The PDK used here is IHP SG13G2 with a modified .lib file: the timing, capacitance and power values were changed, while the .lef, .gds and wire RC files are unchanged. All results below are for the modified .lib, and differ from what the original PDK gives.

[src/rtl/uart_rx_if.sv]
// UART receiver result bundle.
// Carries the received word, status flags and idle state.
interface uart_rx_if;
  logic [7:0] data_rx_o;
  logic       rx_done_o;
  logic       parity_error_o;
  logic       frame_error_o;
  logic       config_req_o;
  logic       rx_idle_o;

  modport master (
    output data_rx_o,
    output rx_done_o,
    output parity_error_o,
    output frame_error_o,
    output config_req_o,
    output rx_idle_o
  );

  modport slave (
    input data_rx_o,
    input rx_done_o,
    input parity_error_o,
    input frame_error_o,
    input config_req_o,
    input rx_idle_o
  );
endinterface

[src/rtl/uart_rx_unit.sv]
// UART serial receiver with 16x oversampling.
// Detects a long low line as a configuration request.
module uart_rx_unit #(
  parameter int unsigned CFG_REQ_COUNT = 500_000
) (
  input  logic       clk_i,
  input  logic       rst_n_i,
  input  logic       ov_baud_rt_i,
  input  logic       rx_i,
  input  logic       rx_enable_i,
  input  logic [1:0] data_width_i,
  input  logic [1:0] parity_mode_i,
  input  logic [1:0] stop_bits_i,
  uart_rx_if.master  rx_if
);

  localparam int unsigned CW =
    $clog2(CFG_REQ_COUNT + 1);
  localparam logic [CW-1:0] LOW_LAST =
    CW'(CFG_REQ_COUNT - 1);

  localparam logic [1:0] PM_ODD  = 2'd1;
  localparam logic [1:0] SB_2BIT = 2'd1;

  typedef enum logic [2:0] {
    RX_IDLE,
    RX_START,
    RX_SAMPLE,
    RX_PARITY,
    RX_DONE,
    RX_CONFIG_REQ
  } receiver_fsm_e;

  receiver_fsm_e state_q, state_d;

  logic          rx_meta_q, rx_meta_d;
  logic          rx_sync_q, rx_sync_d;
  logic [3:0]    tick_cnt_q, tick_cnt_d;
  logic [2:0]    bit_cnt_q, bit_cnt_d;
  logic          stop_idx_q, stop_idx_d;
  logic [7:0]    shift_q, shift_d;
  logic [1:0]    dw_q, dw_d;
  logic [1:0]    pm_q, pm_d;
  logic [1:0]    sb_q, sb_d;
  logic          par_err_q, par_err_d;
  logic          frm_err_q, frm_err_d;
  logic [CW-1:0] low_cnt_q, low_cnt_d;
  logic [7:0]    data_rx_q, data_rx_d;
  logic          rx_done_q, rx_done_d;
  logic          parity_error_q, parity_error_d;
  logic          frame_error_q, frame_error_d;
  logic          config_req_q, config_req_d;

  logic       rx_s;
  logic       mid_tick;
  logic       end_tick;
  logic       par_en;
  logic       two_stop;
  logic       last_bit;
  logic       final_stop;
  logic       cfg_hit;
  logic       par_calc;
  logic [2:0] align;
  logic [7:0] word;

  assign rx_s     = rx_sync_q;
  assign mid_tick = ov_baud_rt_i
                 && (tick_cnt_q == 4'd7);
  assign end_tick = ov_baud_rt_i
                 && (tick_cnt_q == 4'd15);
  assign par_en   = !pm_q[1];
  assign two_stop = (sb_q == SB_2BIT);
  assign last_bit =
    (bit_cnt_q == (3'd4 + {1'b0, dw_q}));
  assign final_stop = (state_q == RX_DONE)
                   && end_tick
                   && (stop_idx_q || !two_stop);
  assign cfg_hit = rx_enable_i && !rx_s
                && (state_q != RX_CONFIG_REQ)
                && (low_cnt_q == LOW_LAST);
  assign par_calc = (^shift_q) ^ rx_s;
  assign align    = 3'd3 - {1'b0, dw_q};
  assign word     = shift_q >> align;

  // State register.
  always_ff @(posedge clk_i or negedge rst_n_i) begin
    if (!rst_n_i) begin
      state_q <= RX_IDLE;
    end else begin
      state_q <= state_d;
    end
  end

  // Next-state: frame sequencing, aborts win last.
  always_comb begin
    state_d = state_q;
    unique case (state_q)
      RX_IDLE: begin
        if (rx_enable_i && !rx_s) begin
          state_d = RX_START;
        end
      end
      RX_START: begin
        if (mid_tick) begin
          state_d = rx_s ? RX_IDLE : RX_SAMPLE;
        end
      end
      RX_SAMPLE: begin
        if (end_tick && last_bit) begin
          state_d = par_en ? RX_PARITY : RX_DONE;
        end
      end
      RX_PARITY: begin
        if (end_tick) begin
          state_d = RX_DONE;
        end
      end
      RX_DONE: begin
        if (final_stop) begin
          state_d = RX_IDLE;
        end
      end
      RX_CONFIG_REQ: begin
        if (rx_s) begin
          state_d = RX_IDLE;
        end
      end
      default: state_d = RX_IDLE;
    endcase
    if (!rx_enable_i) begin
      state_d = RX_IDLE;
    end
    if (cfg_hit) begin
      state_d = RX_CONFIG_REQ;
    end
  end

  // Datapath and output updates per state.
  always_comb begin
    rx_meta_d      = rx_i;
    rx_sync_d      = rx_meta_q;
    tick_cnt_d     = ov_baud_rt_i
                   ? tick_cnt_q + 4'd1
                   : tick_cnt_q;
    bit_cnt_d      = bit_cnt_q;
    stop_idx_d     = stop_idx_q;
    shift_d        = shift_q;
    dw_d           = dw_q;
    pm_d           = pm_q;
    sb_d           = sb_q;
    par_err_d      = par_err_q;
    frm_err_d      = frm_err_q;
    data_rx_d      = data_rx_q;
    rx_done_d      = 1'b0;
    parity_error_d = parity_error_q;
    frame_error_d  = frame_error_q;
    config_req_d   = cfg_hit;

    unique case (state_q)
      RX_IDLE: begin
        tick_cnt_d = 4'd0;
        if (rx_enable_i && !rx_s) begin
          dw_d       = data_width_i;
          pm_d       = parity_mode_i;
          sb_d       = stop_bits_i;
          shift_d    = 8'd0;
          par_err_d  = 1'b0;
          frm_err_d  = 1'b0;
          stop_idx_d = 1'b0;
        end
      end
      RX_START: begin
        if (mid_tick) begin
          tick_cnt_d = 4'd0;
          bit_cnt_d  = 3'd0;
        end
      end
      RX_SAMPLE: begin
        if (end_tick) begin
          shift_d   = {rx_s, shift_q[7:1]};
          bit_cnt_d = bit_cnt_q + 3'd1;
        end
      end
      RX_PARITY: begin
        if (end_tick) begin
          par_err_d = (pm_q == PM_ODD)
                    ? !par_calc : par_calc;
        end
      end
      RX_DONE: begin
        if (end_tick) begin
          stop_idx_d = 1'b1;
          frm_err_d  = frm_err_q | !rx_s;
        end
      end
      RX_CONFIG_REQ: begin
        tick_cnt_d = 4'd0;
      end
      default: tick_cnt_d = 4'd0;
    endcase

    if (final_stop && rx_enable_i && !cfg_hit) begin
      rx_done_d      = 1'b1;
      data_rx_d      = word;
      parity_error_d = par_err_q;
      frame_error_d  = frm_err_q | !rx_s;
    end

    if (!rx_enable_i || rx_s
        || (state_q == RX_CONFIG_REQ)) begin
      low_cnt_d = '0;
    end else if (low_cnt_q != LOW_LAST) begin
      low_cnt_d = low_cnt_q + 1'b1;
    end else begin
      low_cnt_d = low_cnt_q;
    end
  end

  // Datapath registers; line synchronizer presets high.
  always_ff @(posedge clk_i or negedge rst_n_i) begin
    if (!rst_n_i) begin
      rx_meta_q      <= 1'b1;
      rx_sync_q      <= 1'b1;
      tick_cnt_q     <= 4'd0;
      bit_cnt_q      <= 3'd0;
      stop_idx_q     <= 1'b0;
      shift_q        <= 8'd0;
      dw_q           <= 2'd0;
      pm_q           <= 2'd0;
      sb_q           <= 2'd0;
      par_err_q      <= 1'b0;
      frm_err_q      <= 1'b0;
      low_cnt_q      <= '0;
      data_rx_q      <= 8'd0;
      rx_done_q      <= 1'b0;
      parity_error_q <= 1'b0;
      frame_error_q  <= 1'b0;
      config_req_q   <= 1'b0;
    end else begin
      rx_meta_q      <= rx_meta_d;
      rx_sync_q      <= rx_sync_d;
      tick_cnt_q     <= tick_cnt_d;
      bit_cnt_q      <= bit_cnt_d;
      stop_idx_q     <= stop_idx_d;
      shift_q        <= shift_d;
      dw_q           <= dw_d;
      pm_q           <= pm_d;
      sb_q           <= sb_d;
      par_err_q      <= par_err_d;
      frm_err_q      <= frm_err_d;
      low_cnt_q      <= low_cnt_d;
      data_rx_q      <= data_rx_d;
      rx_done_q      <= rx_done_d;
      parity_error_q <= parity_error_d;
      frame_error_q  <= frame_error_d;
      config_req_q   <= config_req_d;
    end
  end

  assign rx_if.data_rx_o      = data_rx_q;
  assign rx_if.rx_done_o      = rx_done_q;
  assign rx_if.parity_error_o = parity_error_q;
  assign rx_if.frame_error_o  = frame_error_q;
  assign rx_if.config_req_o   = config_req_q;
  assign rx_if.rx_idle_o      = (state_q == RX_IDLE);

endmodule

[src/flat_wrapper.sv]
// flat-port wrapper written by rule: the top's interface ports become plain ports
module uart_rx_unit_flat 
#(
  parameter int unsigned CFG_REQ_COUNT = 500_000
)
  (clk_i, rst_n_i, ov_baud_rt_i, rx_i, rx_enable_i, data_width_i, parity_mode_i, stop_bits_i, rx_if_data_rx_o, rx_if_rx_done_o, rx_if_parity_error_o, rx_if_frame_error_o, rx_if_config_req_o, rx_if_rx_idle_o);
  uart_rx_if rx_if_i ();
  input  logic clk_i;
  input  logic rst_n_i;
  input  logic ov_baud_rt_i;
  input  logic rx_i;
  input  logic rx_enable_i;
  input  logic [1:0] data_width_i;
  input  logic [1:0] parity_mode_i;
  input  logic [1:0] stop_bits_i;
  output wire logic [$bits(rx_if_i.data_rx_o)-1:0] rx_if_data_rx_o;
  output wire logic [$bits(rx_if_i.rx_done_o)-1:0] rx_if_rx_done_o;
  output wire logic [$bits(rx_if_i.parity_error_o)-1:0] rx_if_parity_error_o;
  output wire logic [$bits(rx_if_i.frame_error_o)-1:0] rx_if_frame_error_o;
  output wire logic [$bits(rx_if_i.config_req_o)-1:0] rx_if_config_req_o;
  output wire logic [$bits(rx_if_i.rx_idle_o)-1:0] rx_if_rx_idle_o;
  assign rx_if_data_rx_o = rx_if_i.data_rx_o;
  assign rx_if_rx_done_o = rx_if_i.rx_done_o;
  assign rx_if_parity_error_o = rx_if_i.parity_error_o;
  assign rx_if_frame_error_o = rx_if_i.frame_error_o;
  assign rx_if_config_req_o = rx_if_i.config_req_o;
  assign rx_if_rx_idle_o = rx_if_i.rx_idle_o;
  uart_rx_unit #(.CFG_REQ_COUNT(CFG_REQ_COUNT)) u_core (.clk_i(clk_i), .rst_n_i(rst_n_i), .ov_baud_rt_i(ov_baud_rt_i), .rx_i(rx_i), .rx_enable_i(rx_enable_i), .data_width_i(data_width_i), .parity_mode_i(parity_mode_i), .stop_bits_i(stop_bits_i), .rx_if(rx_if_i));
endmodule
[config.mk]
export PLATFORM = ihp-sg13g2
export DESIGN_NAME = uart_rx_unit_flat
export DESIGN_NICKNAME = d
export VERILOG_FILES = /design/src/rtl/uart_rx_if.sv /design/src/rtl/uart_rx_unit.sv /design/src/flat_wrapper.sv
export SDC_FILE = /design/constraint.sdc
export NUM_CORES = 1
export LEC_CHECK = 0
export BUFFER_PORTS_ARGS = -buffer_cell sg13g2_buf_2
export CAP_MARGIN = 20
export CORE_ASPECT_RATIO = 0.7
export CORE_MARGIN = 25
export CORE_UTILIZATION = 35
export DETAILED_ROUTE_END_ITERATION = 8
export GPL_ROUTABILITY_DRIVEN = 0
export LIB_FILES = /design/modified/sg13g2_stdcell_typ_1p20V_25C.lib
export PLACE_DENSITY = 0.6
export SYNTH_ARGS = -nofsm -noshare
export SYNTH_HDL_FRONTEND = slang
export SYNTH_SLANG_ARGS = --single-unit
[constraint.sdc]
create_clock -name clk_i -period 1.7 [get_ports clk_i]
set_input_delay 0.34 -clock clk_i [delete_from_list [all_inputs] [get_ports clk_i]]
set_output_delay 0.34 -clock clk_i [all_outputs]
set_load 0.005 [all_outputs]
[ihp-sg13g2_excerpts/config.mk]
# Some lines of ihp-sg13g2/config.mk
# A value set with ?= is a default, which the design's own settings replace.
export DONT_USE_CELLS += \
sg13g2_lgcp_1 \
sg13g2_sighold \
sg13g2_slgcp_1 \
sg13g2_dfrbp_2
export IO_PLACER_V ?= Metal2
export IO_PLACER_H ?= Metal3
export MIN_ROUTING_LAYER    ?= Metal2
export MAX_ROUTING_LAYER    ?= Metal5
[ihp-sg13g2_excerpts/tech.lef]
# Some lines of ihp-sg13g2/lef/sg13g2_tech.lef
LAYER Metal1
  TYPE ROUTING ;
  DIRECTION HORIZONTAL ;
  PITCH 0.42 ;
  WIDTH 0.16 ;
END Metal1
LAYER Metal2
  TYPE ROUTING ;
  DIRECTION VERTICAL ;
  PITCH 0.48 ;
  WIDTH 0.20 ;
END Metal2
LAYER Metal3
  TYPE ROUTING ;
  DIRECTION HORIZONTAL ;
  PITCH 0.42 ;
  WIDTH 0.20 ;
END Metal3
LAYER Metal4
  TYPE ROUTING ;
  DIRECTION VERTICAL ;
  PITCH 0.48 ;
  WIDTH 0.20 ;
END Metal4
LAYER Metal5
  TYPE ROUTING ;
  DIRECTION HORIZONTAL ;
  PITCH 0.42 ;
  WIDTH 0.20 ;
END Metal5
# Some lines of ihp-sg13g2/lef/sg13g2_stdcell.lef
SITE CoreSite
  CLASS CORE ;
  SIZE 0.48 BY 3.78 ;
END CoreSite
[ihp-sg13g2_excerpts/setRC.tcl]
# Some lines of ihp-sg13g2/setRC.tcl
# kohm/um and pF/um, for estimates until the routed wires are extracted.
set_layer_rc -layer Metal2 -resistance 2.53519E-03 -capacitance 1.69121E-04
set_layer_rc -layer Metal3 -resistance 1.54329E-03 -capacitance 1.82832E-04
set_layer_rc -layer Metal4 -resistance 6.31424E-04 -capacitance 1.66454E-04
set_layer_rc -layer Metal5 -resistance 6.84051E-04 -capacitance 8.57431E-05
set_wire_rc -signal -resistance 2.07259E-03 -capacitance 1.73072E-04
set_wire_rc -clock -resistance 2.48603E-03 -capacitance 1.44812E-04
[ihp-sg13g2_excerpts/modified/cells.lib]
/* modified .lib (not the original values) */
/* An excerpt, not the whole library; the values are the modified ones that the flow read. Cells:
   for some kinds of gate, the type with the most total area after synthesis (run 1). It also covers
   part of the worst setup path after synthesis (run 1). Delay tables are given for some arcs of
   that path, cut to the rows and columns near its slews and loads. Of an arc's conditions, only
   those that set its delay on the path are kept. The other tables are samples, cut to their first
   index points. Other cells, attributes and tables are omitted. */
/* /design/modified/sg13g2_stdcell_typ_1p20V_25C.lib (modified) */
library (sg13g2_stdcell_typ_1p20V_25C) {
  delay_model : table_lookup;
  capacitive_load_unit (1,pf);
  leakage_power_unit : "1pW";
  time_unit : "1ns";
  voltage_unit : "1V";
  nom_voltage : 1.2;
  power_lut_template (POWER_7x7ds1) {
    variable_1 : input_transition_time;
    variable_2 : total_output_net_capacitance;
  }
  lu_table_template (TIMING_DELAY_7x7ds1) {
    variable_1 : input_net_transition;
    variable_2 : total_output_net_capacitance;
  }
  power_lut_template (passive_POWER_7x1ds1) {
    variable_1 : input_transition_time;
  }
  cell (sg13g2_a21oi_1) {
    area : 9.072;
    cell_leakage_power : 153.399;
    pin (Y) {
      direction : "output";
      function : "!((A1*A2)+B1)";
      timing () {
        related_pin : "A1";
        timing_sense : negative_unate;
        timing_type : combinational;
        cell_rise (TIMING_DELAY_7x7ds1) {
          index_1 ("0.0186, 0.0966");
          index_2 ("0.001, 0.0234");
          values ( \
            "0.0417501, 0.159046", \
            "0.0646565, 0.187934" \
          );
        }
      }
    }
    pin (A1) {
      direction : "input";
      capacitance : 0.00364684;
    }
    pin (A2) {
      direction : "input";
      capacitance : 0.00368988;
    }
    pin (B1) {
      direction : "input";
      capacitance : 0.00348273;
    }
  }
  cell (sg13g2_and3_1) {
    area : 12.7008;
    cell_leakage_power : 139.329;
    pin (X) {
      direction : "output";
      function : "(A*B*C)";
      timing () {
        related_pin : "A";
        timing_sense : positive_unate;
        timing_type : combinational;
        cell_rise (TIMING_DELAY_7x7ds1) {
          index_1 ("0.0186, 0.0966");
          index_2 ("0.001, 0.0234, 0.039");
          values ( \
            "0.106082, 0.195299, 0.247176", \
            "0.143606, 0.233425, 0.285641" \
          );
        }
      }
    }
    pin (A) {
      direction : "input";
      capacitance : 0.00327108;
    }
    pin (B) {
      direction : "input";
      capacitance : 0.00324359;
    }
    pin (C) {
      direction : "input";
      capacitance : 0.003254;
    }
  }
  cell (sg13g2_buf_1) {
    area : 7.2576;
    cell_leakage_power : 109.214;
    pin (X) {
      direction : "output";
      function : "A";
    }
    pin (A) {
      direction : "input";
      capacitance : 0.00276134;
    }
  }
  cell (sg13g2_buf_8) {
    area : 23.5872;
    pin (X) {
      direction : "output";
      function : "A";
      timing () {
        related_pin : "A";
        timing_sense : positive_unate;
        timing_type : combinational;
        cell_rise (TIMING_DELAY_7x7ds1) {
          index_1 ("0.0186, 0.0966, 0.174");
          index_2 ("0.001, 0.1872, 0.312");
          values ( \
            "0.049166, 0.113266, 0.151869", \
            "0.0824371, 0.147572, 0.186043", \
            "0.104083, 0.170945, 0.209334" \
          );
        }
      }
    }
    pin (A) {
      direction : "input";
      capacitance : 0.0104503;
    }
  }
  cell (sg13g2_dfrbpq_1) {
    area : 48.9888;
    cell_leakage_power : 740.248;
    pin (Q) {
      direction : "output";
      function : "IQ";
      timing () {
        related_pin : "CLK";
        timing_sense : non_unate;
        timing_type : rising_edge;
        cell_rise (TIMING_DELAY_7x7ds1) {
          index_1 ("0.0186, 0.0966, 0.174");
          index_2 ("0.001, 0.0234");
          values ( \
            "0.140681, 0.1994", \
            "0.174495, 0.233732", \
            "0.197597, 0.256725" \
          );
        }
      }
    }
    pin (CLK) {
      direction : "input";
      capacitance : 0.00288047;
      internal_power () {
        rise_power (passive_POWER_7x1ds1) {
          index_1 ("0.0186, 0.0966, 0.174");
          values ( \
            "0.00872697, 0.0084218, 0.00844265" \
          );
        }
      }
    }
    pin (D) {
      direction : "input";
      capacitance : 0.0014764;
    }
    pin (RESET_B) {
      direction : "input";
      capacitance : 0.00529013;
    }
    ff (IQ,IQN) {
      clear : "RESET_B'";
      clocked_on : "CLK";
      next_state : "D";
    }
  }
  cell (sg13g2_inv_1) {
    area : 5.4432;
    cell_leakage_power : 109.626;
    pin (Y) {
      direction : "output";
      function : "!(A)";
      timing () {
        related_pin : "A";
        timing_sense : negative_unate;
        timing_type : combinational;
        cell_rise (TIMING_DELAY_7x7ds1) {
          index_1 ("0.0186, 0.0966");
          index_2 ("0.001, 0.0234");
          values ( \
            "0.0158348, 0.0653706", \
            "0.0306717, 0.0980818" \
          );
        }
      }
    }
    pin (A) {
      direction : "input";
      capacitance : 0.00318287;
    }
  }
  cell (sg13g2_mux2_1) {
    area : 18.144;
    cell_leakage_power : 241.412;
    pin (X) {
      direction : "output";
      function : "(!S*A0)+(S*A1)";
      timing () {
        related_pin : "S";
        timing_sense : negative_unate;
        timing_type : combinational;
        when : "(A0 * !A1)";
        cell_fall (TIMING_DELAY_7x7ds1) {
          index_1 ("0.0186, 0.0966");
          index_2 ("0.001, 0.0234");
          values ( \
            "0.184347, 0.27223", \
            "0.228749, 0.316536" \
          );
        }
      }
      internal_power () {
        related_pin : "S";
        rise_power (POWER_7x7ds1) {
          index_1 ("0.0186, 0.0966");
          index_2 ("0.001, 0.0234, 0.039");
          values ( \
            "0.00644451, 0.00671473, 0.00673426", \
            "0.00637966, 0.00663618, 0.00667764" \
          );
        }
      }
    }
    pin (A0) {
      direction : "input";
      capacitance : 0.00386496;
    }
    pin (A1) {
      direction : "input";
      capacitance : 0.00400961;
    }
    pin (S) {
      direction : "input";
      capacitance : 0.00701993;
    }
  }
  cell (sg13g2_nand2_1) {
    area : 7.2576;
    cell_leakage_power : 145.43;
    pin (Y) {
      direction : "output";
      function : "!(A*B)";
    }
    pin (A) {
      direction : "input";
      capacitance : 0.00343426;
    }
    pin (B) {
      direction : "input";
      capacitance : 0.00354396;
    }
  }
  cell (sg13g2_nand3_1) {
    area : 9.072;
    pin (Y) {
      direction : "output";
      function : "!(A*B*C)";
      timing () {
        related_pin : "A";
        timing_sense : negative_unate;
        timing_type : combinational;
        cell_fall (TIMING_DELAY_7x7ds1) {
          index_1 ("0.0186, 0.0966, 0.174");
          index_2 ("0.001, 0.0234");
          values ( \
            "0.0329472, 0.135182", \
            "0.0520654, 0.162811", \
            "0.0642249, 0.189247" \
          );
        }
      }
      timing () {
        related_pin : "B";
        timing_sense : negative_unate;
        timing_type : combinational;
        cell_fall (TIMING_DELAY_7x7ds1) {
          index_1 ("0.174, 0.3294");
          index_2 ("0.001, 0.0234");
          values ( \
            "0.0723277, 0.190958", \
            "0.0896565, 0.231395" \
          );
        }
      }
    }
    pin (A) {
      direction : "input";
      capacitance : 0.00342693;
    }
    pin (B) {
      direction : "input";
      capacitance : 0.00358129;
    }
    pin (C) {
      direction : "input";
      capacitance : 0.00354521;
    }
  }
  cell (sg13g2_nor2_1) {
    area : 7.2576;
    cell_leakage_power : 79.6066;
    pin (Y) {
      direction : "output";
      function : "!(A+B)";
    }
    pin (A) {
      direction : "input";
      capacitance : 0.00367922;
    }
    pin (B) {
      direction : "input";
      capacitance : 0.00353206;
    }
  }
  cell (sg13g2_nor2_2) {
    area : 10.8864;
    pin (Y) {
      direction : "output";
      function : "!(A+B)";
      timing () {
        related_pin : "B";
        timing_sense : negative_unate;
        timing_type : combinational;
        cell_rise (TIMING_DELAY_7x7ds1) {
          index_1 ("0.0186, 0.0966");
          index_2 ("0.001, 0.0234");
          values ( \
            "0.0257805, 0.0824333", \
            "0.0428155, 0.110591" \
          );
        }
      }
    }
    pin (A) {
      direction : "input";
      capacitance : 0.00702202;
    }
    pin (B) {
      direction : "input";
      capacitance : 0.00678123;
    }
  }
  cell (sg13g2_nor4_1) {
    area : 10.8864;
    pin (Y) {
      direction : "output";
      function : "!(A+B+C+D)";
      timing () {
        related_pin : "C";
        timing_sense : negative_unate;
        timing_type : combinational;
        cell_rise (TIMING_DELAY_7x7ds1) {
          index_1 ("0.0966, 0.174, 0.3294");
          index_2 ("0.001, 0.0234");
          values ( \
            "0.1009, 0.324021", \
            "0.114994, 0.34434", \
            "0.135508, 0.385322" \
          );
        }
      }
    }
    pin (A) {
      direction : "input";
      capacitance : 0.00361397;
    }
    pin (B) {
      direction : "input";
      capacitance : 0.00363363;
    }
    pin (C) {
      direction : "input";
      capacitance : 0.00359652;
    }
    pin (D) {
      direction : "input";
      capacitance : 0.00342743;
    }
  }
  cell (sg13g2_o21ai_1) {
    area : 9.072;
    cell_leakage_power : 201.358;
    pin (Y) {
      direction : "output";
      function : "!((A1+A2)*B1)";
      timing () {
        related_pin : "A1";
        timing_sense : negative_unate;
        timing_type : combinational;
        cell_rise (TIMING_DELAY_7x7ds1) {
          index_1 ("0.0186, 0.0966");
          index_2 ("0.001, 0.0234");
          values ( \
            "0.0675099, 0.225863", \
            "0.0963018, 0.258592" \
          );
        }
      }
    }
    pin (A1) {
      direction : "input";
      capacitance : 0.00357384;
    }
    pin (A2) {
      direction : "input";
      capacitance : 0.00354104;
    }
    pin (B1) {
      direction : "input";
      capacitance : 0.00340221;
    }
  }
  cell (sg13g2_or2_1) {
    area : 9.072;
    cell_leakage_power : 117.193;
    pin (X) {
      direction : "output";
      function : "(A+B)";
      timing () {
        related_pin : "A";
        timing_sense : positive_unate;
        timing_type : combinational;
        cell_rise (TIMING_DELAY_7x7ds1) {
          index_1 ("0.0186, 0.0966");
          index_2 ("0.001, 0.0234");
          values ( \
            "0.0535484, 0.116224", \
            "0.0888539, 0.152027" \
          );
        }
      }
    }
    pin (A) {
      direction : "input";
      capacitance : 0.00318469;
    }
    pin (B) {
      direction : "input";
      capacitance : 0.00296328;
    }
  }
  cell (sg13g2_xnor2_1) {
    area : 14.5152;
    cell_leakage_power : 192.819;
    pin (Y) {
      direction : "output";
      function : "!(A^B)";
      timing () {
        related_pin : "A";
        timing_sense : non_unate;
        timing_type : combinational;
        cell_rise (TIMING_DELAY_7x7ds1) {
          index_1 ("0.0186, 0.0966, 0.174");
          index_2 ("0.001, 0.0234, 0.039");
          values ( \
            "0.0511323, 0.17523, 0.259766", \
            "0.0770215, 0.205468, 0.290346", \
            "0.0931044, 0.231585, 0.317196" \
          );
        }
      }
      internal_power () {
        related_pin : "B";
        rise_power (POWER_7x7ds1) {
          index_1 ("0.0186, 0.0966, 0.174");
          index_2 ("0.001, 0.0234");
          values ( \
            "0.00946605, 0.0094267", \
            "0.00906479, 0.00925239", \
            "0.00907143, 0.00926898" \
          );
        }
      }
    }
    pin (A) {
      direction : "input";
      capacitance : 0.00567801;
    }
    pin (B) {
      direction : "input";
      capacitance : 0.00513919;
    }
  }
}
Results with the modified .lib:
# --- Cells and area after synthesis (run 1), for the excerpt's cell types ---
synth_cells_by_type:
  columns: ["cell_type", "count", "total_area_um2"]
  rows:
  - ["dfrbpq_1", 60, 2939.3]
  - ["mux2_1", 19, 344.7]
  - ["xnor2_1", 17, 246.8]
  - ["nor2_1", 33, 239.5]
  - ["nand2_1", 25, 181.4]
  - ["o21ai_1", 19, 172.4]
  - ["a21oi_1", 18, 163.3]
  - ["nand3_1", 17, 154.2]
  - ["buf_1", 10, 72.6]
  - ["or2_1", 5, 45.4]
  - ["inv_1", 8, 43.5]
  - ["nor4_1", 4, 43.5]
  - ["and3_1", 3, 38.1]
  - ["buf_8", 1, 23.6]
  - ["nor2_2", 1, 10.9]
  - ["types not in the excerpt (18)", 71, 876.3]
  - ["total", 311, 5595.6]

# --- Slew, load and delay along the worst setup path after synthesis (run 1) ---
# No wires, ideal clock.
synth_launch:
  path_kind: "input to register"
  input_arrival_ns: 0.3400
synth_arcs:
  columns: ["cell_type", "pins", "edge_in_out", "in_slew_ns", "fanout", "output_load_pF", "arc_delay_ns", "t_out_ns"]
  rows:
  - ["nand3_1", "A->Y", "rise->fall", 0.0000, 6, 0.0224, 0.1240, 0.4640]
  - ["nor4_1", "C->Y", "fall->rise", 0.1530, 3, 0.0113, 0.2154, 0.6794]
  - ["nand3_1", "B->Y", "rise->fall", 0.2110, 1, 0.0066, 0.1075, 0.7869]
  - ["nor2_2", "B->Y", "fall->rise", 0.0757, 2, 0.0177, 0.0866, 0.8735]
  - ["buf_8", "A->X", "rise->rise", 0.0804, 10, 0.0652, 0.0979, 0.9714]
  - ["mux2_1", "S->X", "rise->fall", 0.0419, 1, 0.0015, 0.1995, 1.1709]
synth_capture:
  t_arrival_ns: 1.1709
  t_required_ns: 1.5868
  slack_ns: 0.4158

Results with the modified .lib:
==> results of run 1 <==
==> synthesized netlist by cell type <==
cell,count,area (µm²)
sg13g2_a21o_1,2,25.4
sg13g2_a21oi_1,18,163
sg13g2_a221oi_1,2,29.0
sg13g2_a22oi_1,1,10.8
sg13g2_and2_1,4,36.3
sg13g2_and3_1,3,38.1
sg13g2_and4_1,1,14.5
sg13g2_and4_2,1,16.3
sg13g2_buf_1,10,72.6
sg13g2_buf_2,1,9.07
sg13g2_buf_4,1,14.5
sg13g2_buf_8,1,23.6
sg13g2_dfrbpq_1,60,2940
sg13g2_inv_1,8,43.5
sg13g2_mux2_1,19,345
sg13g2_mux4_1,2,76.2
sg13g2_nand2_1,25,181
sg13g2_nand2b_1,7,63.5
sg13g2_nand3_1,17,154
sg13g2_nand3b_1,3,38.1
sg13g2_nand4_1,11,120
sg13g2_nor2_1,33,240
sg13g2_nor2_2,1,10.9
sg13g2_nor2b_1,10,90.7
sg13g2_nor3_1,8,72.6
sg13g2_nor4_1,4,43.5
sg13g2_nor4_2,2,43.5
sg13g2_o21ai_1,19,172
sg13g2_or2_1,5,45.4
sg13g2_or3_1,1,12.7
sg13g2_or4_1,1,14.5
sg13g2_xnor2_1,17,247
sg13g2_xor2_1,13,189
==> metal layers <==
metal / part of all wire / global-route usage
Metal4: 0.0055 / 0.000855
Metal5: 0 / 0
Metal3: 0.52 / 0.0829
Metal2: 0.48 / 0.0934
==> stage by stage <==
step	total power, mW	std cells	area [µm²]	setup slack, ns	utilization
2_1_floorplan	2.10	311	5600	0.416	-
3_3_place_gp	2.24	347	5880	0.143	0.384
3_5_place_dp	2.24	347	5880	0.135	0.384
4_1_cts	4.24	368	6650	0.332	0.434
5_1_grt	4.38	368	6650	0.172	0.434
6_report	4.21	368	6650	0.332	0.434
==> sequential cells by signal (all words and copies together) (netlist names), 3 cells and up <==
signal	cells
u_core.bit_cnt_q	3
u_core.low_cnt_q	19
u_core.rx_if.data_rx_o	8
u_core.shift_q	8
u_core.state_q	3
u_core.tick_cnt_q	4
==> path summary, 6_finish.rpt <==
path	startpoint	endpoint	slack [ns]
min in group asynchronous	rst_n_i	u_core.frm_err_q$_DFFE_PN0P_	0.30
worst max-delay path	u_core.low_cnt_q[9]$_DFFE_PN0P_	u_core.rx_if.parity_error_o$_DFFE_PN0P_	0.33
worst min-delay path	rx_i	u_core.rx_meta_q$_DFF_PN1_	0.15
worst min register to register	u_core.rx_meta_q$_DFF_PN1_	u_core.rx_s$_DFF_PN1_	0.17
max in group asynchronous	rst_n_i	u_core.low_cnt_q[18]$_DFFE_PN0P_	0.96
worst max register to register	u_core.low_cnt_q[9]$_DFFE_PN0P_	u_core.rx_if.parity_error_o$_DFFE_PN0P_	0.33
==> worst reg2reg max path, stage delays in order, from the launching register on <==
cell and delay [ns]:
sg13g2_dfrbpq_1 0.20, sg13g2_nor4_2 0.14, sg13g2_and4_1 0.24, sg13g2_and4_2 0.27, sg13g2_nor2_2 0.08, sg13g2_buf_2 0.14, sg13g2_mux2_1 0.21
==> logic make-up (layout without fill, tap and decap cells) <==
| family | Yosys count | in the layout | synth area share |
|---|---|---|---|
| and+or+nand+nor | 137 | 137 | 0.221 |
| DFF | 60 | 60 | 0.525 |
| AOI/OAI and AO/OA | 42 | 42 | 0.0717 |
| xor gates and xnor gates | 30 | 30 | 0.0778 |
| muxes | 21 | 21 | 0.0752 |
| buffers and inverters | 21 | 78 | 0.0292 |
==> cell type report <==
cell class,count,area [µm²],area share
sequential,60,2940,0.442
multi-input combinational,230,2490,0.375
clock buffer,17,749,0.113
timing repair buffer,49,406,0.0611
inverter,8,43.5,0.00654
clock inverter,4,21.8,0.00327
==> power by group <==
part	switching, mW	internal (mW)	total, mW
Combinational	0.291	0.234	0.525
Sequential	0.0814	1.63	1.71
Clock	0.587	1.38	1.97
Total	0.960	3.25	4.21
==> results.md, run 1 <==
- The wire length of the first global-routing pass is 15.4 mm.
- The instance count of the mapped netlist is 311.
- The initial antenna violation count came to 0.
- The worst hold path passes through 2 cells.
- The layout filler cell count is 923.
- The total global routing overflow is 0.
- The number of setup buffers added after CTS is 0.
- The per-instance average area after synthesis is 18.0 µm².
- The max-capacitance violation count is 0.
- The number of nets in the synthesized netlist is 322.
- In the final design database the tool counted 377 nets.
- At the worst endpoint, the arrival time is 1.54 ns.
- In this run the vertical extent of the chip is 156 µm.
- The clock passes through at most 2 buffers.
- Setup repair after global routing left no endpoint under its margin.
- The count of buffers from port buffering is 23.
- TritonCTS built the clock tree.
- The power density normalized to cell area is 632 mW/mm².
- Summed over all failing endpoints, the final setup total negative slack is 0 ns.
- The half-perimeter wire length after detailed placement is 6.87 mm.
- The leakage power figure is 916 nW.
- The worst slack on hold paths is 0.154 ns.
- The tree is rooted in a sg13g2_buf_8.
- The wire length after detailed routing is 9.33 mm.
- The signed area change from the synthesized netlist to the final layout is 18.9%.
- Dividing the detail-routed wire length by the instance count gives 25.3 µm.
- The cell area after synthesis is 0.00560 mm².
- The core region is 0.0153 mm².
- The checks that failed: fanout limit.
- The number of max-fanout violations in the final report is 1.
- The antenna diode count is 0.
- The number of cell rows is 27.
- Measured against its own limit, the worst slew margin works out to 0.864.
- CTS saw 60 sinks.
- The transition time of the tightest slew-check pin is 0.342 ns.
- The die extent in x is 201 µm.
- The number of buffer and inverter instances along the worst setup path is 1.
- At the worst endpoint, the required time is 1.87 ns.
- The total via count in the routed design is 2269.
- The count of nets left with antenna violations once routing finished came out at 0.
- The number of cells upsized or downsized after cts is 0.
- The largest individual stage delay along the critical path comes from the cell sg13g2_and4_2.
- The number of global-route vias before repair came to 2545.
- The length of the first detailed-routing pass in iterations is 4.
- Dividing the detail-routed via count by the number of cells gives 6.17.
- The largest incremental delay on the critical path is 0.27 ns.
- For the worst flop-to-flop path, the logic depth is 6.
- The class of the most critical setup path is flip-flop to flip-flop.
- Entering global routing, the biggest net connects 17 pins.
- The count of inserted tapcells is 0.
- The sequential-to-total area share from yosys stat is 0.525.
- The library cells used most frequently in the layout, excluding fill and tap cells, are sg13g2_dfrbpq_1 (60), sg13g2_nor2_1 (33), sg13g2_nand2_1 (25), sg13g2_buf_2 (24), sg13g2_buf_1 (24).
- After synthesis the netlist holds a flip-flop and latch count of 60.
- The number of hold-slack violations in the final timing report is 0.
- The number of max-slew violations in the final report was 0.
- After the first detailed-routing iteration, the DRC count stood at 82.
- Leaving out fill and tap cells, the most frequent cell in the layout is sg13g2_dfrbpq_1.
- After detailed routing, the Metal3 layer carries 4.84 mm of wire.
- In the final routing, the length of wire on Metal2 measures 4.44 mm.
- Summed over all nets, wire length on Metal4 after detailed routing comes to 51 µm.
- The largest delay contributor family on the critical path is simple AND/OR/NAND/NOR gates.
- Synthesis instantiated 33 different standard cells from the library.
- The kind of end point of the critical path is a flip-flop.
- The number of hold buffers added after CTS was 0.
- The worst-case IR drop observed on VDD is 6.06 mV.
- Traced cell by cell, the critical path runs through nor4_2 -> and4_1 -> and4_2 -> nor2_2 -> buf_2 -> mux2_1.
- At the later pin of the worst-skew pair, clock insertion delay measures 0.29 ns.
- The number of cells on the critical path is 6.
- The initial utilization of the core area, before any placement, comes to 0.365.
- For this run, the top clock speed supported by timing is 731 MHz.
- The share of the cycle needed by the critical path after routing is 0.805.
- The overall routing resource usage is 0.0441.
- The count of boundary I/O pins is 24.
- The number of remaining DRC errors is 0.
- For this run, the number of Yosys warnings is 1.
- The run finished, with violations left.
- After layout, the minimum clock period comes to 1.37 ns.
- The worst clock skew is 0.0156 ns.
- The fraction of final layout cells sized beyond drive strength 1 is 0.125.
- The post-CTS clock slew at the launch and capture registers of the worst setup and hold paths is 0.02 ns.
- The maximum fanout encountered on the critical timing path is 8.
- The number of setup violations in the final report is 0.
- The H-tree was split into 4 levels.
- STA classifies the critical path startpoint as a flip-flop.
- In this run, CTS created clock tree buffers numbering 17.
- The worst hold path class is input pin to flip-flop.
- The floorplan die area is 0.0313 mm².
(Power assumes the default switching activity.)
==> inputs of run 2 (changes only) <==
--- a/config.mk
+++ b/config.mk
@@ -13,7 +13,7 @@
 export DETAILED_ROUTE_END_ITERATION = 8
 export GPL_ROUTABILITY_DRIVEN = 0
 export LIB_FILES = /design/modified/sg13g2_stdcell_typ_1p20V_25C.lib
-export PLACE_DENSITY = 0.6
+export PLACE_DENSITY = 0.62
 export SYNTH_ARGS = -nofsm -noshare
 export SYNTH_HDL_FRONTEND = slang
 export SYNTH_SLANG_ARGS = --single-unit
==> constraint.sdc (replaced) <==
create_clock -name clk_i -period 1.2 [get_ports clk_i]
set_input_delay 0.24 -clock clk_i [delete_from_list [all_inputs] [get_ports clk_i]]
set_output_delay 0.24 -clock clk_i [all_outputs]
set_load 0.005 [all_outputs]
Results with the modified .lib:
==> results.md, run 2 (synthesized netlist as in run 1, its figures left out) <==
- The number of global-route vias before repair is 2604 (+2.3%).
- The starting density of the core came to 0.365 (unchanged).
- The pin count of the biggest net entering global routing is 17 (unchanged).
- The final period demand of the worst path is 1.19 ns (-0.181 ns).
- The number of cell rows is 27 (unchanged).
- The fraction of power consumed by combinational cells is 0.131 (+0.006).
- The footprint of the flip-flops and latches came to 0.00294 mm² (about the same).
- The wire length of the first global-routing pass is 15.5 mm (+0.41%).
- The number of buffers on the longest clock path is 2 (unchanged).
- The number of max-fanout violations in the final report is 1 (unchanged).
- The flow ran to the end, but the final reports show violations.
- The count of buffers from port buffering is 23 (unchanged).
- The fraction of final layout cells sized beyond drive strength 1 is 0.140 (+0.0147).
- Traced cell by cell, the critical path runs through nor4_2 -> and4_1 -> and4_2 -> nor2_2 -> buf_8 -> mux2_1.
- The count of hold-fix buffers inserted at cts came to 0 (unchanged).
- TritonCTS built the clock tree.
- The startpoint identified for the worst hold timing path is rx_i.
- The number of nets at the end of the flow is 417 (+11%).
- The via-per-instance ratio is 5.86 (-5.0%).
- The relative contribution of the clock network to total power is 0.464 (-0.005).
- The worst slack on hold paths is 0.0551 ns (-0.0991 ns).
- The worst register-to-register path begins at u_core.low_cnt_q[9]$_DFFE_PN0P_.
- The length of the first detailed-routing pass in iterations is 4 (unchanged).
- The half-perimeter wire length after detailed placement is 7.41 mm (+7.9%).
- The H-tree level count is 4 (unchanged).
- The antenna diode count is 0 (unchanged).
- The power density normalized to cell area was 859 mW/mm² (+36%).
- The number of antenna-violating nets in the routed design was 0 (unchanged).
- The number of hold-slack violations in the final timing report is 0 (unchanged).
- The post-CTS clock slew at the launch and capture registers of the worst setup and hold paths is 0.02 ns (about the same).
- The kind of start point of the critical path is a flip-flop.
- The average routed wire per standard cell is 23.5 µm (-7.3%).
- The count of boundary I/O pins came to 24 (unchanged).
- The share of the cycle needed by the critical path after routing is 0.989 (+0.185).
- The part of the total power dissipated in sequential elements is 0.405 (about the same).
- The number of setup violations in the final report is 0 (unchanged).
- The cell with the biggest individual delay on the critical path is sg13g2_and4_2.
- The kind of end point of the critical path is a flip-flop.
- The leakage power figure is 874 nW (-4.6%).
- The final reports fail on fanout limit.
- The wire length after detailed routing was 9.58 mm (+2.8%).
- Leaving out fill and tap cells, the most frequent cell in the layout is sg13g2_dfrbpq_1.
- The data arrival time of the critical path is 1.36 ns (-0.18 ns).
- The signed area change from the synthesized netlist to the final layout is 25.2%.
- The number of instances in the placed design is 384 (+11%).
- The floorplan die area came to 0.0313 mm² (unchanged).
- The required time at the endpoint of the critical path is 1.37 ns (-0.50 ns).
- The switching power of the nets is 1.38 mW (+43%).
- The register with the most flip-flops is u_core.low_cnt_q.
- The achievable clock frequency is 842 MHz (+15%).
- The chip height came to 156 µm (unchanged).
- The max-capacitance violation count is 0 (unchanged).
- The violation count after the first detailed-routing iteration came to 115 (+40%).
- The number of max-slew violations in the final report came to 0 (unchanged).
- The largest voltage drop on the vdd net was 6.57 mV (+8.3%).
- The number of buffers added by the clock tree synthesis step is 17 (unchanged).
- The transition time of the tightest slew-check pin is 0.224 ns (-0.118 ns).
- The count of inserted tapcells is 0 (unchanged).
- The initial antenna violation count came to 0 (unchanged).
- The maximum fanout encountered on the critical timing path is 8 (unchanged).
- The overall routing resource usage was 0.0439 (-0.000157).
- Setup repair after global routing could not meet its margin everywhere.
- The relative slew slack came to 0.911 (+0.0472).
- The library cells used most frequently in the layout, excluding fill and tap cells, are sg13g2_dfrbpq_1 (59), sg13g2_buf_1 (56), sg13g2_nor2_1 (33), sg13g2_buf_2 (29), sg13g2_nand2_1 (25).
- The worst hold path class is input pin to flip-flop.
- The switching part of the total came to 0.229 (+0.000730).
- The total via count in the routed design is 2390 (+5.3%).
- The area of combinational cells with multiple inputs is 0.00251 mm² (+0.73%).
- The first element of the critical path is u_core.low_cnt_q[9]$_DFFE_PN0P_.
- The root buffer cell is sg13g2_buf_8.
- The insertion delay to the later sink of the worst-skew pair came to 0.28 ns (about the same).
- The total global routing overflow is 0 (unchanged).
- The number of flip-flops under the largest register name is 19 (unchanged).
- The die extent in x is 201 µm (unchanged).
- The total design power came to 6.01 mW (+43%).
- The number of clock sinks is 60 (unchanged).
- The largest incremental delay on the critical path is 0.24 ns (-0.03 ns).
- The worst setup path is of the flip-flop to flip-flop kind.
- The core box area came to 0.0153 mm² (unchanged).
- The cell internal power dissipation is 4.64 mW (+43%).
- The layout filler cell count came to 921 (-0.22%).
- The number of remaining DRC errors was 0 (unchanged).
- The post-layout instance count excluding filler cells is 408 (+11%).
- The final total negative setup slack is 0 ns (unchanged).
- The worst clock skew is 0.00828 ns (-0.00731 ns).
==> run 2: metal layers <==
layer / vias to the layer above / GRT usage / routed length [µm]
Metal2: 1053 / 0.0924 / 4500
Metal1: 1319 / - / -
Metal3: 18 / 0.0838 / 4990
Metal5: - / 0 / 0
Metal4: 0 / 0 / 89
==> run 2: critical path, delay by kind of cell (launching register included) <==
family                 cells  cell delay [ns]
buffers and inverters      1             0.08
AND/OR/NAND/NOR            4             0.66
multiplexers               1             0.18
flip-flops                 1             0.17
==> run 2: timing repair <==
item | in CTS | in global routing
hold endpoints to repair | 0 | 0
gates resized for setup | 0 | 3
pin swaps | 1 | 3
setup endpoints to repair | 8 | 12
setup buffers | 0 | 3
==> run 2: final timing paths <==
kind,end,slack (ns),cells after the start
min in group asynchronous,u_core.shift_q[5]$_DFFE_PN0P_,0.14,1
max in group asynchronous,u_core.low_cnt_q[10]$_DFFE_PN0P_,0.66,3
min,u_core.rx_meta_q$_DFF_PN1_,0.06,2
max reg2reg,u_core.rx_if.data_rx_o[6]$_DFFE_PN0P_,0.01,6
min reg2reg,u_core.rx_s$_DFF_PN1_,0.17,0
max,u_core.rx_if.data_rx_o[6]$_DFFE_PN0P_,0.01,6
==> run 2: area by class of cell <==
class,count,share of cell area
flip-flops and latches,60,0.420
multi-input cells,230,0.359
clock buffers,17,0.107
repair buffers,89,0.105
inverters,8,0.00622
clock inverters,4,0.00311
==> run 2: metrics by stage <==
stage,worst slack [ns],cell area [µm²],util
after CTS,0.00516,6960,0.454
final,0.0128,7000,0.457
after global routing,-0.0440,7000,0.457
after detailed placement,-0.0634,6190,0.404
after floorplan,0.00422,5600,-
after global placement,-0.0420,6190,0.404
==> run 2: power groups by stage <==
stage	registers, mW	clock network (mW)	logic (mW)
2_1_floorplan	2.39	0	0.583
3_3_place_gp	2.45	0	0.769
3_5_place_dp	2.46	0	0.777
4_1_cts	2.44	2.84	0.781
5_1_grt	2.46	2.92	0.866
6_report	2.44	2.79	0.786
==> inputs of run 3 (changes only) <==
--- a/config.mk
+++ b/config.mk
@@ -14,6 +14,7 @@
 export GPL_ROUTABILITY_DRIVEN = 0
 export LIB_FILES = /design/modified/sg13g2_stdcell_typ_1p20V_25C.lib
 export PLACE_DENSITY = 0.62
+export SETUP_SLACK_MARGIN = 0.4
 export SYNTH_ARGS = -nofsm -noshare
 export SYNTH_HDL_FRONTEND = slang
 export SYNTH_SLANG_ARGS = --single-unit
Results with the modified .lib:
==> results.md, run 3 (synthesized netlist as in run 1, its figures left out) <==
- The run finished, with violations left.
- The checks that failed: fanout limit, setup timing.
- The average routed wire per standard cell is 24.0 µm (+2.2%).
- The count of inserted tapcells is 0 (unchanged).
- The share of the cycle needed by the critical path after routing came to 1.00 (+0.0148).
- The insertion delay to the later sink of the worst-skew pair is 0.28 ns (about the same).
- The hold-critical path endpoint is u_core.rx_meta_q$_DFF_PN1_.
- The total global routing overflow is 0 (unchanged).
- From synthesis to final layout, the design area changed by 39.1%.
- The uppermost signal routing layer after detailed routing is Metal4.
- The number of max-fanout violations in the final report is 1 (unchanged).
- The required time at the endpoint of the critical path is 1.37 ns (about the same).
- The number of clock sinks is 60 (unchanged).
- The number of remaining DRC errors is 0 (unchanged).
- The number of buffers on the longest clock path is 2 (unchanged).
- The logic depth of the worst register-to-register path is 6 (unchanged).
- The wire length of the first global-routing pass is 17.5 mm (+13%).
- The count of cells along the worst hold path is 2 (unchanged).
- The number of nets at the end of the flow is 451 (+8.2%).
- STA classifies the critical path startpoint as a flip-flop.
- The via-per-instance ratio is 5.89 (+0.50%).
- The fraction of final layout cells sized beyond drive strength 1 is 0.316 (+0.176).
- The path class of the tightest hold or removal check is input pin to flip-flop.
- The post-CTS clock slew at the launch and capture registers of the worst setup and hold paths was 0.02 ns (about the same).
- The critical path in this run is classified as flip-flop to flip-flop.
- The top cell types in the final layout, fill and taps aside, are sg13g2_buf_1 (68), sg13g2_buf_2 (49), sg13g2_dfrbpq_1 (35), sg13g2_dfrbpq_2 (25), sg13g2_nand2_1 (23).
- The worst register-to-register path ends at u_core.rx_if.data_rx_o[6]$_DFFE_PN0P_.
- The TritonCTS clock tree is built.
- The number of antenna-violating nets in the routed design was 0 (unchanged).
- The number of buffers added by the clock tree synthesis step is 17 (unchanged).
- The floorplan die area was 0.0313 mm² (unchanged).
- The maximum fanout encountered on the critical timing path is 8 (unchanged).
- The relative slew slack is 0.913 (+0.00196).
- The post-layout instance count excluding filler cells is 453 (+11%).
- The pin count of the biggest net entering global routing came to 17 (unchanged).
- The root buffer cell is sg13g2_buf_8.
- The length of the first detailed-routing pass in iterations is 4 (unchanged).
- The chip height is 156 µm (unchanged).
- The power density normalized to cell area is 835 mW/mm² (-2.8%).
- The total via count in the routed design came to 2667 (+12%).
- The number of instances in the placed design is 377 (-1.8%).
- The count of buffers from port buffering is 23 (unchanged).
- The max-capacitance violation count came to 0 (unchanged).
- The layout filler cell count is 851 (-7.6%).
- The final total negative setup slack is -0.00490 ns (-0.00490 ns).
- The number of flip-flops under the largest register name is 19 (unchanged).
- The die extent in x is 201 µm (unchanged).
- The achievable clock frequency is 830 MHz (-1.5%).
- The register with the most flip-flops is u_core.low_cnt_q.
- The final period demand of the worst path is 1.20 ns (+0.0177 ns).
- The violation count after the first detailed-routing iteration is 117 (+1.7%).
- The worst-case register-to-register setup slack is -0.005 ns (-0.02 ns).
- The post-route worst setup slack came to -0.00490 ns (-0.0177 ns).
- The half-perimeter wire length after detailed placement came to 7.35 mm (-0.75%).
- The largest voltage drop on the vdd net was 22.0 mV (+240%).
- The initial antenna violation count was 0 (unchanged).
- The transition time of the tightest slew-check pin was 0.219 ns (-0.00491 ns).
- The number of max-slew violations in the final report is 0 (unchanged).
- The number of hold-slack violations in the final timing report is 0 (unchanged).
- The leakage power figure is 820 nW (-6.2%).
- The core box area is 0.0153 mm² (unchanged).
- The data arrival time of the critical path came to 1.37 ns (about the same).
- The number of cell rows was 27 (unchanged).
- Leaving out fill and tap cells, the most frequent cell in the layout is sg13g2_buf_1.
- The wire length after detailed routing is 10.9 mm (+13%).
- The antenna diode count is 0 (unchanged).
- Setup repair after global routing could not meet its margin everywhere.
- The worst clock skew is 0.00516 ns (-0.00312 ns).
- The kind of end point of the critical path is a flip-flop.
- The number of setup violations in the final report is 1 (+1).
- The wire length on Metal2 is 5.62 mm (+25%).
- The beginning of the worst register-to-register path is u_core.low_cnt_q[14]$_DFFE_PN0P_.
- The length of routed Metal4 wiring is 120 µm (+35%).
- The H-tree level count was 4 (unchanged).
- The overall routing resource usage was 0.0486 (+0.00471).
- The count of boundary I/O pins was 24 (unchanged).
- The starting density of the core is 0.365 (unchanged).
- In this run the most critical hold path is launched from rx_i.
- The total Metal3 wirelength after detailed routing came to 5.13 mm (+2.8%).
- The number of global-route vias before repair came to 2791 (+7.2%).
[run 3: cell types whose count changed in the layout (fill, tap and decap cells not counted), moves of 4 or more]
cell	delta
sg13g2_buf_8	+14
sg13g2_nor3_1	-5
sg13g2_nor2_2	+11
sg13g2_dfrbpq_1	-24
sg13g2_buf_2	+20
sg13g2_buf_1	+12
sg13g2_a21oi_2	+4
sg13g2_dfrbpq_2	+24
sg13g2_a21oi_1	-4
sg13g2_nor2_1	-11
sg13g2_nor3_2	+5
[run 3: per-layer routing]
metal / track usage / up-vias
Metal2: 0.114 / 1230
Metal3: 0.0834 / 33
Metal5: 0 / -
Metal4: 0 / 0
Metal1: - / 1404
[run 3: what timing repair did]
action | in CTS | in global routing
setup buffers | 29 | 15
hold buffers | 0 | 0
setup endpoints to repair | 59 | 67
gates resized for setup | 59 | 32
pin swaps | 37 | 32
[run 3: cell type report]
class	instances	area [µm²]	share of cell area
Clock inverter	4	21.8	0.00280
Sequential cell	60	2980	0.383
Clock buffer	28	829	0.107
Multi-Input combinational cell	230	2660	0.342
Timing Repair Buffer	123	1240	0.159
Inverter	8	43.5	0.00559
[run 3: per-stage QoR]
stage / util / worst slack, ns / area [µm²] / hold WS [ns] / total power, mW
after global placement: 0.405 / -0.00383 / 6210 / 0.166 / 3.24
after floorplan: - / 0.0583 / 5710 / 0.165 / 3.03
final: 0.508 / -0.00490 / 7780 / 0.0533 / 6.50
after global routing: 0.508 / -0.0393 / 7780 / 0.0333 / 6.74
after CTS: 0.491 / -0.0205 / 7530 / 0.0358 / 6.36
after detailed placement: 0.405 / -0.0647 / 6210 / 0.166 / 3.25
[run 3: how the worst max path moves through the flow]
stage	from	to	slack [ns]
2_1_floorplan	u_core.low_cnt_q[14]$_DFFE_PN0P_	u_core.rx_if.data_rx_o[3]$_DFFE_PN0P_	0.06
3_3_place_gp	ov_baud_rt_i	u_core.rx_if.data_rx_o[2]$_DFFE_PN0P_	-0.004
3_5_place_dp	ov_baud_rt_i	u_core.rx_if.data_rx_o[2]$_DFFE_PN0P_	-0.06
4_1_cts	u_core.low_cnt_q[6]$_DFFE_PN0P_	u_core.rx_if.data_rx_o[6]$_DFFE_PN0P_	-0.02
5_1_grt	u_core.low_cnt_q[14]$_DFFE_PN0P_	u_core.rx_if.data_rx_o[6]$_DFFE_PN0P_	-0.04
6_report	u_core.low_cnt_q[14]$_DFFE_PN0P_	u_core.rx_if.data_rx_o[6]$_DFFE_PN0P_	-0.005
[run 3: critical path, cell delays in order (launching register included)]
cell and delay [ns]:
sg13g2_dfrbpq_2 0.17, sg13g2_nor4_2 0.14, sg13g2_and4_1 0.21, sg13g2_and4_2 0.25
sg13g2_nor2_2 0.06, sg13g2_buf_8 0.09, sg13g2_mux2_1 0.18
[run 3: report_power, final]
part / switching [mW] / internal, mW / total (mW)
clock network: 0.892 / 2.06 / 2.95
registers: 0.131 / 2.32 / 2.45
logic: 0.517 / 0.579 / 1.10
